<file path="config.mk">
export PLATFORM = asap7
export DESIGN_NAME = fuzzy_rule_sequencer
export DESIGN_NICKNAME = d
export VERILOG_FILES = /design/src/rtl/fuzzy_rule_sequencer.sv
export SDC_FILE = /design/constraint.sdc
export NUM_CORES = 1
export LEC_CHECK = 0
export ABC_CLOCK_PERIOD_IN_PS = 1260
export BUFFER_PORTS_ARGS = -buffer_cell BUFx4_ASAP7_75t_R
export CORE_MARGIN = 1.2
export CORE_UTILIZATION = 50
export CORNER = WC
export DETAILED_ROUTE_END_ITERATION = 10
export PLACE_DENSITY = 0.77
export SKIP_LAST_GASP = 1
export SLEW_MARGIN = 30
export SYNTH_ARGS = -nofsm -noshare
export SYNTH_HDL_FRONTEND = slang
export SYNTH_SLANG_ARGS = --single-unit
</file>
<file path="constraint.sdc">
# times in ps, capacitances in fF
create_clock -name clk_0 -period 1260 [get_ports clk_0]
set_input_delay 126 -clock clk_0 [delete_from_list [all_inputs] [get_ports clk_0]]
set_output_delay 126 -clock clk_0 [all_outputs]
set_load 0.5 [all_outputs]
</file>
<file path="src/rtl/fuzzy_rule_sequencer.sv">
// Sequences one interval type-2 fuzzy inference: clears the rule memory, walks the rules
// with a req/ack handshake, aggregates firing strengths per consequent set, then runs the defuzzifier.
module fuzzy_rule_sequencer #(
   parameter int N_RULES     = 9,
   parameter int ACK_TIMEOUT = 64
) (
   input  logic       clk_0,
   input  logic       Srst,
   input  logic       start,
   input  logic [7:0] Entrada_01,
   input  logic [7:0] Entrada_02,
   output logic [7:0] ent_01_q,
   output logic [7:0] ent_02_q,
   output logic       reset_mem,
   output logic [3:0] rule_idx,
   output logic       rule_req,
   input  logic       rule_ack,
   input  logic [7:0] rule_up,
   input  logic [7:0] rule_low,
   input  logic [1:0] rule_cons,
   output logic [7:0] fou_up_0,
   output logic [7:0] fou_up_1,
   output logic [7:0] fou_up_2,
   output logic [7:0] fou_low_0,
   output logic [7:0] fou_low_1,
   output logic [7:0] fou_low_2,
   output logic       defuzz_start,
   input  logic       defuzz_done,
   input  logic [7:0] defuzz_in,
   output logic [7:0] saida,
   output logic       saida_valid,
   output logic       busy,
   output logic       error
);

   // state  | meaning
   // IDLE   | waiting for start, result and error held
   // CLEAR  | reset_mem pulse, aggregates and rule index zeroed
   // ISSUE  | rule_req pulse for rule_idx
   // WAIT   | waiting for rule_ack, timeout counting
   // DEFUZZ | defuzz_start pulse
   // DWAIT  | waiting for defuzz_done, timeout counting
   // ERR    | timeout seen, one cycle then IDLE
   typedef enum logic [2:0] {
      S_IDLE, S_CLEAR, S_ISSUE, S_WAIT, S_DEFUZZ, S_DWAIT, S_ERR
   } state_t;

   localparam int TW = $clog2(ACK_TIMEOUT + 1);
   localparam logic [3:0]    LAST_IDX = 4'(N_RULES - 1);
   localparam logic [TW-1:0] TMO_LAST = TW'(ACK_TIMEOUT - 1);

   state_t              state_q, state_d;
   logic [3:0]          idx_q, idx_d;
   logic [TW-1:0]       tmo_q, tmo_d;
   logic [7:0]          ent1_q, ent1_d, ent2_q, ent2_d;
   logic [2:0][7:0]     up_q, up_d, low_q, low_d;
   logic [7:0]          saida_q, saida_d;
   logic                sv_q, sv_d;
   logic                err_q, err_d;
   logic [7:0]          low_eff;

   always_comb begin
      state_d = state_q;
      idx_d   = idx_q;
      tmo_d   = tmo_q;
      ent1_d  = ent1_q;
      ent2_d  = ent2_q;
      up_d    = up_q;
      low_d   = low_q;
      saida_d = saida_q;
      sv_d    = 1'b0;
      err_d   = err_q;
      // the lower strength can never exceed the upper one of the same rule
      low_eff = (rule_low < rule_up) ? rule_low : rule_up;

      unique case (state_q)
         S_IDLE: begin
            if (start) begin
               ent1_d  = Entrada_01;
               ent2_d  = Entrada_02;
               err_d   = 1'b0;
               state_d = S_CLEAR;
            end
         end
         S_CLEAR: begin
            up_d    = '0;
            low_d   = '0;
            idx_d   = '0;
            state_d = S_ISSUE;
         end
         S_ISSUE: begin
            tmo_d   = '0;
            state_d = S_WAIT;
         end
         S_WAIT: begin
            if (rule_ack) begin
               for (int c = 0; c < 3; c++) begin
                  if (rule_cons == 2'(c)) begin
                     if (rule_up > up_q[c]) up_d[c] = rule_up;
                     if (low_eff > low_q[c]) low_d[c] = low_eff;
                  end
               end
               if (idx_q == LAST_IDX) begin
                  state_d = S_DEFUZZ;
               end else begin
                  idx_d   = idx_q + 4'd1;
                  state_d = S_ISSUE;
               end
            end else if (tmo_q == TMO_LAST) begin
               err_d   = 1'b1;
               state_d = S_ERR;
            end else begin
               tmo_d = tmo_q + 1'b1;
            end
         end
         S_DEFUZZ: begin
            tmo_d   = '0;
            state_d = S_DWAIT;
         end
         S_DWAIT: begin
            if (defuzz_done) begin
               saida_d = defuzz_in;
               sv_d    = 1'b1;
               state_d = S_IDLE;
            end else if (tmo_q == TMO_LAST) begin
               err_d   = 1'b1;
               state_d = S_ERR;
            end else begin
               tmo_d = tmo_q + 1'b1;
            end
         end
         S_ERR: begin
            state_d = S_IDLE;
         end
         default: begin
            state_d = S_IDLE;
         end
      endcase
   end

   always_ff @(posedge clk_0) begin
      if (Srst) begin
         state_q <= S_IDLE;
         idx_q   <= '0;
         tmo_q   <= '0;
         ent1_q  <= '0;
         ent2_q  <= '0;
         up_q    <= '0;
         low_q   <= '0;
         saida_q <= '0;
         sv_q    <= 1'b0;
         err_q   <= 1'b0;
      end else begin
         state_q <= state_d;
         idx_q   <= idx_d;
         tmo_q   <= tmo_d;
         ent1_q  <= ent1_d;
         ent2_q  <= ent2_d;
         up_q    <= up_d;
         low_q   <= low_d;
         saida_q <= saida_d;
         sv_q    <= sv_d;
         err_q   <= err_d;
      end
   end

   assign reset_mem    = (state_q == S_CLEAR);
   assign rule_req     = (state_q == S_ISSUE);
   assign defuzz_start = (state_q == S_DEFUZZ);
   assign busy         = (state_q != S_IDLE);
   assign saida_valid  = sv_q;
   assign saida        = saida_q;
   assign error        = err_q;
   assign rule_idx     = idx_q;
   assign ent_01_q     = ent1_q;
   assign ent_02_q     = ent2_q;
   assign fou_up_0     = up_q[0];
   assign fou_up_1     = up_q[1];
   assign fou_up_2     = up_q[2];
   assign fou_low_0    = low_q[0];
   assign fou_low_1    = low_q[1];
   assign fou_low_2    = low_q[2];

endmodule

</file>
==> results of run 1 <==
[cell families (layout without fill, tap and decap cells)]
family	after synthesis	after routing	synth area share, %
adder cells (fa/ha/maj)	20	20	2.82
AND/OR/NAND/NOR	310	310	31.1
AO/OA/AOI/OAI	182	182	24.1
buffers and inverters	194	271	12.3
flip-flops	88	88	27.6
XOR/XNOR	12	12	2.09
[cell usage in the layout, fill, tap and decap left out, types with 12 or more instances in the layout]
cell / n
OA211x2: 34
AND3x1: 48
AND4x1: 24
OR3x1: 38
OR4x1: 21
AOI21x1: 21
DFFHQNx1: 88
INVx1: 113
MAJx2: 20
AND2x2: 17
AO21x1: 45
NAND2x1: 41
OR2x2: 42
OR5x1: 12
NOR2x1: 52
BUFx4: 137
OA21x2: 19
[state kept, by name, indices dropped and copies added, names as in the netlist]
| name | count |
|---|---|
| fou_low_0 | 8 |
| rule_idx | 4 |
| ent_02_q | 8 |
| saida | 8 |
| error | 1 |
| fou_up_2 | 8 |
| state_q | 3 |
| tmo_q | 7 |
| ent_01_q | 8 |
| fou_up_1 | 8 |
| fou_up_0 | 8 |
| fou_low_2 | 8 |
| saida_valid | 1 |
| fou_low_1 | 8 |
[worst max-delay path, delay by kind of cell]
kind	cells	cell delay, ps
AOI/OAI and AO/OA	4	278
xor gates and xnor gates	1	52
buffers and inverters	2	146
and+or+nand+nor	5	281
[cells in the mapped netlist, types with 5 or more instances]
cell / number / area, sq um
AO22x1: 8 / 1.05
OAI21x1: 9 / 1.05
AO221x1: 8 / 1.17
BUFx2: 70 / 5.10
AND2x2: 17 / 1.49
OA31x2: 7 / 1.53
NOR2x1: 52 / 4.55
OA21x2: 19 / 1.94
AND5x1: 6 / 0.700
OR5x1: 12 / 1.40
AO31x2: 6 / 1.40
NOR3x1: 6 / 0.962
MAJx2: 20 / 2.62
OR2x2: 42 / 3.67
AO21x1: 45 / 3.94
OR3x1: 38 / 3.32
DFFHQNx1: 88 / 25.7
OR4x1: 21 / 2.14
AND3x1: 48 / 4.20
NAND2x1: 41 / 3.59
AOI221x1: 5 / 1.02
INVx1: 114 / 4.99
XNOR2x2: 7 / 1.12
AO21x2: 7 / 0.714
OA211x2: 34 / 3.97
AND4x1: 24 / 2.45
AOI21x1: 21 / 2.45
[through the flow]
stage	power, uW	std cells
final	158	981
after global routing	162	981
after CTS	157	973
after detailed placement	121	957
after global placement	121	955
after floorplan	112	806
[metal layers]
metal | vias up | global-route usage, % | wire length (microns)
M6 | 0 | 0 | 0
M3 | 608 | 19.0 | 1020
M5 | 0 | 2.41 | 58
M2 | 3970 | 24.0 | 850
M7 | - | 0 | 0
M1 | 2916 | - | -
M4 | 70 | 5.02 | 328
[power groups by stage]
stage               Combinational [uW]  Clock (uW)  Sequential [uW]
finish                            49.4        38.2             70.2
floorplan                         39.2           0             72.8
global placement                  47.7           0             73.1
detailed placement                48.0           0             73.1
global route                      51.4        40.5             70.3
CTS                               48.3        38.7             70.2
[final timing paths]
kind,start,endpoint,slack [ps],cells after the start
max,rule_up[6],fou_low_2[2],443,12
min,defuzz_in[7],saida[7],83,2
max reg2reg,fou_up_2[6],fou_up_2[1],657,10
min reg2reg,tmo_q[6],tmo_q[6],99,2
[layout make-up]
cell class                      count  area, sq um
Inverter                          114         5.00
Clock inverter                      5        0.481
Fill cell                         991         73.9
Multi-Input combinational cell    524         55.9
Timing Repair Buffer              141         14.3
Sequential cell                    88         25.7
Tap cell                           98         2.86
Clock buffer                       11         1.15
==> flow_summary.json, run 1 <==
{
  "die_width_microns": 16.0,
  "postLayoutCoreUtil_pct": 58.8,
  "diodes": 0,
  "cts_root_buf": "BUFx4",
  "hold_class": "in2reg",
  "max_slew_margin_pct": 37.6,
  "finClkSkew_ps": 7.45,
  "routed_wl_microns": 2250,
  "vdd_drop_max_mv": 0.560,
  "slew_viol_final": 0,
  "grt_pass1_wl_microns": 3460,
  "dp_worst_setup_slack_ps": 358,
  "max_freq_ghz": 1.22,
  "power.switching_uw": 51.3,
  "crit_path_cell_trace": "BUFx4 -> XOR2x2 -> OR4x1 -> AOI211x1 -> BUFx2 -> OA31x2 -> NOR3x1 -> OR5x1 -> AO211x2 -> AOI221x1 -> AND3x1 -> OR2x2",
  "critical-path-max-stage-delay_ps": 90,
  "synth_nets": 853,
  "cts_setup_buffers": 0,
  "path_class": "in2reg",
  "grt_max_degree": 35,
  "drt_iter0_drc": 219,
  "cts_tree": "built",
  "grt_pass1_vias": 6662,
  "setup_slack_ps": 443,
  "p_seq_share_pct": 44.5,
  "cp-end-kind": "flop",
  "die_area_sq_um": 257,
  "maxCapViolCount": 0,
  "first_pass_iters": 4,
  "path_max_fanout": 18,
  "vias_per_cell": 7.71,
  "place.port_buffers": 128,
  "clk_latency_ps": 97,
  "fin_crit_ps": 817,
  "grt_setup_unrepaired": "false",
  "avgSynthCellArea_sq_um": 0.115,
  "syn2layout_area_growth_pct": 13.4,
  "hpwl_microns": 1680,
  "startpoint_type": "input pin",
  "io_pins": 129,
  "ys_warn_count": 1,
  "setup_tns_ps": 0,
  "combinationalPowerShare_pct": 31.3,
  "finalHoldViolCount": 0,
  "power_density_nw_per_um2": 1500,
  "clkSinkCount": 88,
  "clk_pin_slew_ps": 45,
  "pwr-share-clk_pct": 24.2,
  "post_drt_wl_per_cell_microns": 2.30,
  "htree_levels": 3,
  "holdBufCountCts": 0,
  "async_flop_share_pct": 0,
  "drc": 0,
  "postSynthCellCount": 806,
  "synthFlopType": "DFFHQNx1",
  "synth_area_sq_um": 93.0,
  "setup_viol_count_final": 0,
  "cts.repair.resized": 0,
  "nNetsFinal": 925,
  "start_util_pct": 51.9,
  "drtAntennaViolNets": 0,
  "p_leak_uw": 1.50,
  "period_share_pct": 64.8,
  "die_h_microns": 16.0,
  "grt_use_total_pct": 10.3,
  "crit_path_top_delay_cell": "BUFx2",
  "dpl_cell_area_sq_um": 103,
  "ys_ff_latch": 88,
  "rows": 49,
  "ctsLongestPathBuffers": 2,
  "status": "finished, final reports clean",
  "tightest_slew_ps": 200,
  "cp.arrival_ps": 891,
  "coreArea_sq_um": 179,
  "yosysSeqAreaShare_pct": 27.6,
  "required_ps": 1335,
  "switching_share_pct": 32.5,
  "p_int_uw": 105,
  "overflow": 0,
  "vias": 7564,
  "fin_worst_hold_slack_ps": 83.3,
  "design_area_sq_um": 105,
  "routabilityCongestion": 0.593,
  "cts_made_buffers": 9,
  "ys_types": 42,
  "drive_gt1_share_pct": 37.3
}
(Power assumes the default switching activity.)
==> run 2, diff against run 1 <==
--- a/config.mk
+++ b/config.mk
@@ -5,7 +5,7 @@
 export SDC_FILE = /design/constraint.sdc
 export NUM_CORES = 1
 export LEC_CHECK = 0
-export ABC_CLOCK_PERIOD_IN_PS = 1260
+export ABC_CLOCK_PERIOD_IN_PS = 830
 export BUFFER_PORTS_ARGS = -buffer_cell BUFx4_ASAP7_75t_R
 export CORE_MARGIN = 1.2
 export CORE_UTILIZATION = 50
==> constraint.sdc (replaced) <==
# times in ps, capacitances in fF
create_clock -name clk_0 -period 830 [get_ports clk_0]
set_input_delay 83 -clock clk_0 [delete_from_list [all_inputs] [get_ports clk_0]]
set_output_delay 83 -clock clk_0 [all_outputs]
set_load 0.5 [all_outputs]
==> run 2 against run 1 <==
  * Via count increased by 0.65%
  * Worst hold slack worse by 43 ps
  * Sequential share of layout area down 0.17 points
  * Critical endpoint is now fou_low_0[5]
  * Setup slack lost 300 ps
==> flow_summary.json, run 2 (synthesis results as in run 1) <==
{
  "crit_top_cell": "OR5x1",
  "critical-path-max-stage-delay_ps": 87,
  "grt_setup_unrepaired": "false",
  "die_area_sq_um": 257,
  "ctsLongestPathBuffers": 2,
  "post_drt_wl_per_cell_microns": 2.27,
  "p_seq_share_pct": 42.2,
  "cp-end-kind": "flop",
  "startpoint_type": "input pin",
  "routabilityCongestion": 0.580,
  "cts_tree": "built",
  "grt_max_degree": 35,
  "fin_worst_hold_slack_ps": 39.8,
  "crit_path_top_delay_cell": "OR5x1",
  "required_ps": 902,
  "cts_root_buf": "BUFx4",
  "rows": 49,
  "path_class": "in2reg",
  "finClkSkew_ps": 7.80,
  "drt_iter0_drc": 200,
  "nNetsFinal": 927,
  "maxCapViolCount": 0,
  "crit_path_cell_trace": "BUFx4 -> XOR2x2 -> OR4x1 -> AOI221x1 -> BUFx2 -> OR5x1 -> AND3x1 -> OR5x1 -> OR5x1 -> OA211x2 -> OR2x2 -> AOI21x1",
  "multiInputGateArea_sq_um": 55.9,
  "drive_gt1_share_pct": 37.3,
  "final_cells": 983,
  "clkSinkCount": 88,
  "path_delay_family": "simple AND/OR/NAND/NOR gates",
  "p_int_uw": 173,
  "slew_viol_final": 0,
  "finalHoldViolCount": 0,
  "die_h_microns": 16.0,
  "power.switching_uw": 77.7,
  "power_density_nw_per_um2": 2370,
  "vias": 7613,
  "die_width_microns": 16.0,
  "vias_per_cell": 7.74,
  "cp.arrival_ps": 761,
  "period_share_pct": 83.0,
  "io_pins": 129,
  "fillers": 949,
  "dp.cells": 963,
  "htree_levels": 3,
  "drc": 0,
  "overflow": 0,
  "start_util_pct": 51.9,
  "path_max_fanout": 12,
  "grt_pass1_vias": 6657,
  "cts_setup_buffers": 0,
  "status": "finished, final reports clean",
  "holdBufCountCts": 0,
  "cp_num_buf_inv": 2,
  "combinationalPowerShare_pct": 29.1,
  "max_freq_ghz": 1.45,
  "grt_use_total_pct": 10.2,
  "cts.repair.resized": 0,
  "diodes": 0,
  "routed_wl_microns": 2230,
  "final_cell_mix": "137 x BUFx4, 113 x INVx1, 88 x DFFHQNx1",
  "p_leak_uw": 1.52,
  "cts_made_buffers": 9,
  "grt_pass1_wl_microns": 3440,
  "seq_area_sq_um": 25.7,
  "vdd_drop_max_mv": 0.956,
  "final_common_cell": "BUFx4",
  "clk_pin_slew_ps": 44,
  "switching_share_pct": 30.8,
  "place.port_buffers": 128,
  "first_pass_iters": 4,
  "clk_latency_ps": 99,
  "syn2layout_area_growth_pct": 14.2,
  "tightest_slew_ps": 207,
  "fin_crit_ps": 689,
  "coreArea_sq_um": 179,
  "hold_class": "in2reg",
  "max_slew_margin_pct": 35.2,
  "hpwl_microns": 1680,
  "pwr-share-clk_pct": 28.7,
  "setup_tns_ps": 0,
  "drtAntennaViolNets": 0,
  "setup_viol_count_final": 0
}
[run 2: changes by cell type in the layout (fill, tap and decap cells not counted), moves of 2 or more]
cell,before,now
INVx3,2,0
BUFx10,0,2
BUFx4f,6,0
INVx6,2,0
BUFx2,3,9
[run 2: per-stage QoR]
step                util [%]  setup slack (ps)  total power [uW]  instance area (sq um)
floorplan                  -               118               169                   93.0
global placement        57.7              53.4               183                    103
detailed placement      57.7              45.9               183                    103
CTS                     59.0               149               252                    106
global route            59.2               130               258                    106
finish                  59.2               141               252                    106
[run 2: layout make-up]
class                      instances  area share (%)
clock buffer                      13            1.73
sequential                        88            24.2
tap                               98            2.69
timing repair buffer             143            13.5
multi-input combinational        524            52.7
clock inverter                     3           0.494
inverter                         114            4.71
[run 2: worst register-to-register path: stages (launching register included)]
cell and delay, ps:
DFFHQNx1 106, NOR2x1 31, MAJx2 46, MAJx2 43, MAJx2 43, MAJx2 42, AO21x1 36, AO221x1 54
NAND3x1 99, AND3x1 61, OR2x2 29
[run 2: power by group through the flow]
stage          clock, uW  combinational (uW)  sequential (uW)
6_report            72.3                73.2              106
5_1_grt             75.6                76.2              107
4_1_cts             72.6                72.7              106
3_5_place_dp           0                72.3              111
3_3_place_gp           0                72.2              111
2_1_floorplan          0                59.1              110
[run 2: worst paths after layout]
path                 start            to  slack, ps  cells past startpoint
min reg2reg       tmo_q[6]      tmo_q[6]        102                      2
min          Entrada_01[7]   ent_01_q[7]         40                      2
max             rule_up[4]  fou_low_0[5]        141                     12
max reg2reg    fou_up_1[6]   fou_up_1[0]        224                     10
[run 2: routing by layer]
| layer | up-vias | GRT usage [%] | routed length (microns) |
|---|---|---|---|
| M4 | 68 | 4.59 | 330 |
| M5 | 0 | 2.43 | 57 |
| M6 | 0 | 0 | 0 |
| M3 | 610 | 18.4 | 989 |
| M2 | 4015 | 24.6 | 856 |
| M1 | 2920 | - | - |
| M7 | - | 0 | 0 |
==> run 3, diff against run 2 <==
--- a/config.mk
+++ b/config.mk
@@ -5,13 +5,14 @@
 export SDC_FILE = /design/constraint.sdc
 export NUM_CORES = 1
 export LEC_CHECK = 0
-export ABC_CLOCK_PERIOD_IN_PS = 830
+export ABC_AREA = 1
+export ABC_CLOCK_PERIOD_IN_PS = 675
 export BUFFER_PORTS_ARGS = -buffer_cell BUFx4_ASAP7_75t_R
 export CORE_MARGIN = 1.2
 export CORE_UTILIZATION = 50
 export CORNER = WC
 export DETAILED_ROUTE_END_ITERATION = 10
-export PLACE_DENSITY = 0.77
+export PLACE_DENSITY = 0.76
 export SKIP_LAST_GASP = 1
 export SLEW_MARGIN = 30
 export SYNTH_ARGS = -nofsm -noshare
==> constraint.sdc (replaced) <==
# times in ps, capacitances in fF
create_clock -name clk_0 -period 675 [get_ports clk_0]
set_input_delay 67.5 -clock clk_0 [delete_from_list [all_inputs] [get_ports clk_0]]
set_output_delay 67.5 -clock clk_0 [all_outputs]
set_load 0.5 [all_outputs]
==> run 3 against run 2 <==
  * Core utilization increased by 0.92 points
  * Power up 85%
  * Clock skew grew 0.17 ps
  * Clock-buffer cell count fell by 2
  * Final cell count rose by 12%
  * Non-clock buffer count grew 16
==> flow_summary.json, run 3 <==
{
  "routed.top_layer": "M5",
  "die_area_sq_um": 273,
  "crit_path_cell_trace": "INVx1 -> NAND2x1 -> NOR2x1 -> INVx1 -> AO21x1 -> AND2x2 -> INVx2 -> AOI21x1 -> INVx1 -> BUFx2 -> NOR2x1 -> AOI211x1",
  "postLayoutCoreUtil_pct": 60.1,
  "overflow": 0,
  "async_flop_share_pct": 0,
  "drc": 0,
  "synth_top_area_cell": "DFFHQNx1",
  "cts_tree": "built",
  "place.port_buffers": 128,
  "rows": 51,
  "ys_types": 36,
  "first_pass_iters": 4,
  "synth_area_sq_um": 99.7,
  "ys_warn_count": 1,
  "cts.repair.resized": 0,
  "routed_wl_microns": 2210,
  "yosysSeqAreaShare_pct": 25.7,
  "startpoint_type": "flop",
  "wl_m4_microns": 251,
  "cp.arrival_ps": 675,
  "cp-end-kind": "flop",
  "coreArea_sq_um": 193,
  "period_share_pct": 89.6,
  "path_class": "reg2reg",
  "post_drt_wl_per_cell_microns": 2.00,
  "cts_root_buf": "BUFx4",
  "cts_setup_buffers": 0,
  "design_area_sq_um": 116,
  "synthTopCellsByArea": "DFFHQNx1 26%, OAI21x1 14%, AOI21x1 11%, NAND2x1 7.5%, INVx1 6.4%",
  "grt_use_total_pct": 9.96,
  "synthTopCellsByCount": "146 x INVx1, 118 x OAI21x1, 97 x AOI21x1, 88 x DFFHQNx1, 86 x NAND2x1",
  "diodes": 0,
  "die_h_microns": 16.5,
  "syn2layout_area_growth_pct": 16.6,
  "tightest_slew_ps": 213,
  "avgSynthCellArea_sq_um": 0.114,
  "nNetsFinal": 1044,
  "dr_wl_m3_microns": 1040,
  "status": "finished, final reports clean",
  "path_max_fanout": 15,
  "finClkSkew_ps": 7.98,
  "synthFlopType": "DFFHQNx1",
  "clk_latency_ps": 97,
  "io_pins": 129,
  "ys_ff_latch": 88,
  "postSynthCellCount": 871,
  "routabilityCongestion": 0.594,
  "maxCapViolCount": 0,
  "crit_path_top_delay_cell": "DFFHQNx1",
  "critical-path-max-stage-delay_ps": 103,
  "grt_pass1_wl_microns": 3470,
  "final_cell_mix": "145 x INVx1, 137 x BUFx4, 118 x OAI21x1",
  "dpl_cell_area_sq_um": 114,
  "fin_crit_ps": 605,
  "final_common_cell": "INVx1",
  "clkSinkCount": 88,
  "drt_iter0_drc": 94,
  "grt_max_degree": 37,
  "start_util_pct": 51.6,
  "setup_viol_count_final": 0,
  "max_slew_margin_pct": 33.6,
  "drive_gt1_share_pct": 29.7,
  "p_leak_uw": 1.51,
  "crit_top_cell": "INVx1",
  "hpwl_microns": 1800,
  "grt_pass1_vias": 7123,
  "slew_viol_final": 0,
  "hold_class": "in2reg",
  "die_width_microns": 16.5,
  "vias_per_cell": 6.87,
  "wl_m2_microns": 827,
  "required_ps": 745,
  "cts_made_buffers": 9,
  "vias": 7581,
  "max_freq_ghz": 1.65,
  "synth_top_area_share_pct": 25.7,
  "holdBufCountCts": 0,
  "power_density_nw_per_um2": 4000,
  "synth_most_common_cell": "INVx1",
  "finalHoldViolCount": 0,
  "grt_setup_unrepaired": "false",
  "clk_pin_slew_ps": 44,
  "vdd_drop_max_mv": 1.33,
  "synth_nets": 918,
  "ctsLongestPathBuffers": 2,
  "drtAntennaViolNets": 0,
  "htree_levels": 3
}
-- run 3: cell types whose count changed in the layout (fill, tap and decap cells not counted), moves of 32 or more --
cell,previous run,this run
AND3x1,48,15
AOI21x1,21,97
INVx1,113,145
NAND2x1,41,86
OAI21x1,9,118
OR2x2,42,0
OR3x1,38,6
-- run 3: worst paths after layout --
kind,from,endpoint,slack (ps),depth (start not counted)
setup / recovery,state_q[0],fou_up_2[0],70,12
hold / removal,Entrada_02[5],ent_02_q[5],11,2
setup reg to reg,state_q[0],fou_up_2[0],70,12
hold reg to reg,fou_up_2[3],fou_up_2[3],83,1
-- run 3: area by class of cell --
| class | instances | area (sq um) |
|---|---|---|
| well taps | 102 | 2.97 |
| multi-input cells | 573 | 62.4 |
| inverters | 166 | 7.61 |
| repair buffers | 159 | 15.5 |
| clock inverters | 4 | 0.569 |
| clock buffers | 11 | 1.56 |
| fillers | 1080 | 77.1 |
| flip-flops and latches | 88 | 25.7 |
-- run 3: stage by stage --
step	total power [uW]	hold slack [ps]	TNS, ps	setup WS [ps]	instances
floorplan	333	79.6	0	20.0	871
global placement	386	82.1	0	4.28	1088
detailed placement	387	83.4	-21.9	-4.28	1088
CTS	467	7.54	0	70.1	1103
global route	482	1.42	0	34.3	1103
finish	465	11.1	0	69.9	1103
-- run 3: cells by family after synthesis --
| group | count (synthesis) | share of synthesized area (%) |
|---|---|---|
| compound gates | 318 | 36.6 |
| flops | 88 | 25.7 |
| xor+xnor | 7 | 1.18 |
| buf+inv | 210 | 11.7 |
| fa+ha+maj | 3 | 0.395 |
| simple gates | 245 | 24.4 |
-- run 3: report_power, final --
part / switching (uW) / leakage, uW / total, uW / internal, uW
clock network: 45.6 / 0.0357 / 84.0 / 38.3
logic: 122 / 1.24 / 217 / 94.4
registers: 11.6 / 0.230 / 163 / 152
-- run 3: routing by layer --
layer | global-route usage (%) | vias to the layer above
M5 | 2.91 | 0
M6 | 0 | 0
M4 | 3.82 | 87
M3 | 19.4 | 377
M1 | - | 3067
M2 | 22.4 | 4050
M7 | 0 | -
-- run 3: critical path, delay by kind of cell, from the launching register on --
kind / cells / cell delay, ps
buffers and inverters: 5 / 233
flip-flops: 1 / 103
AO/OA/AOI/OAI: 3 / 102
AND/OR/NAND/NOR: 4 / 133
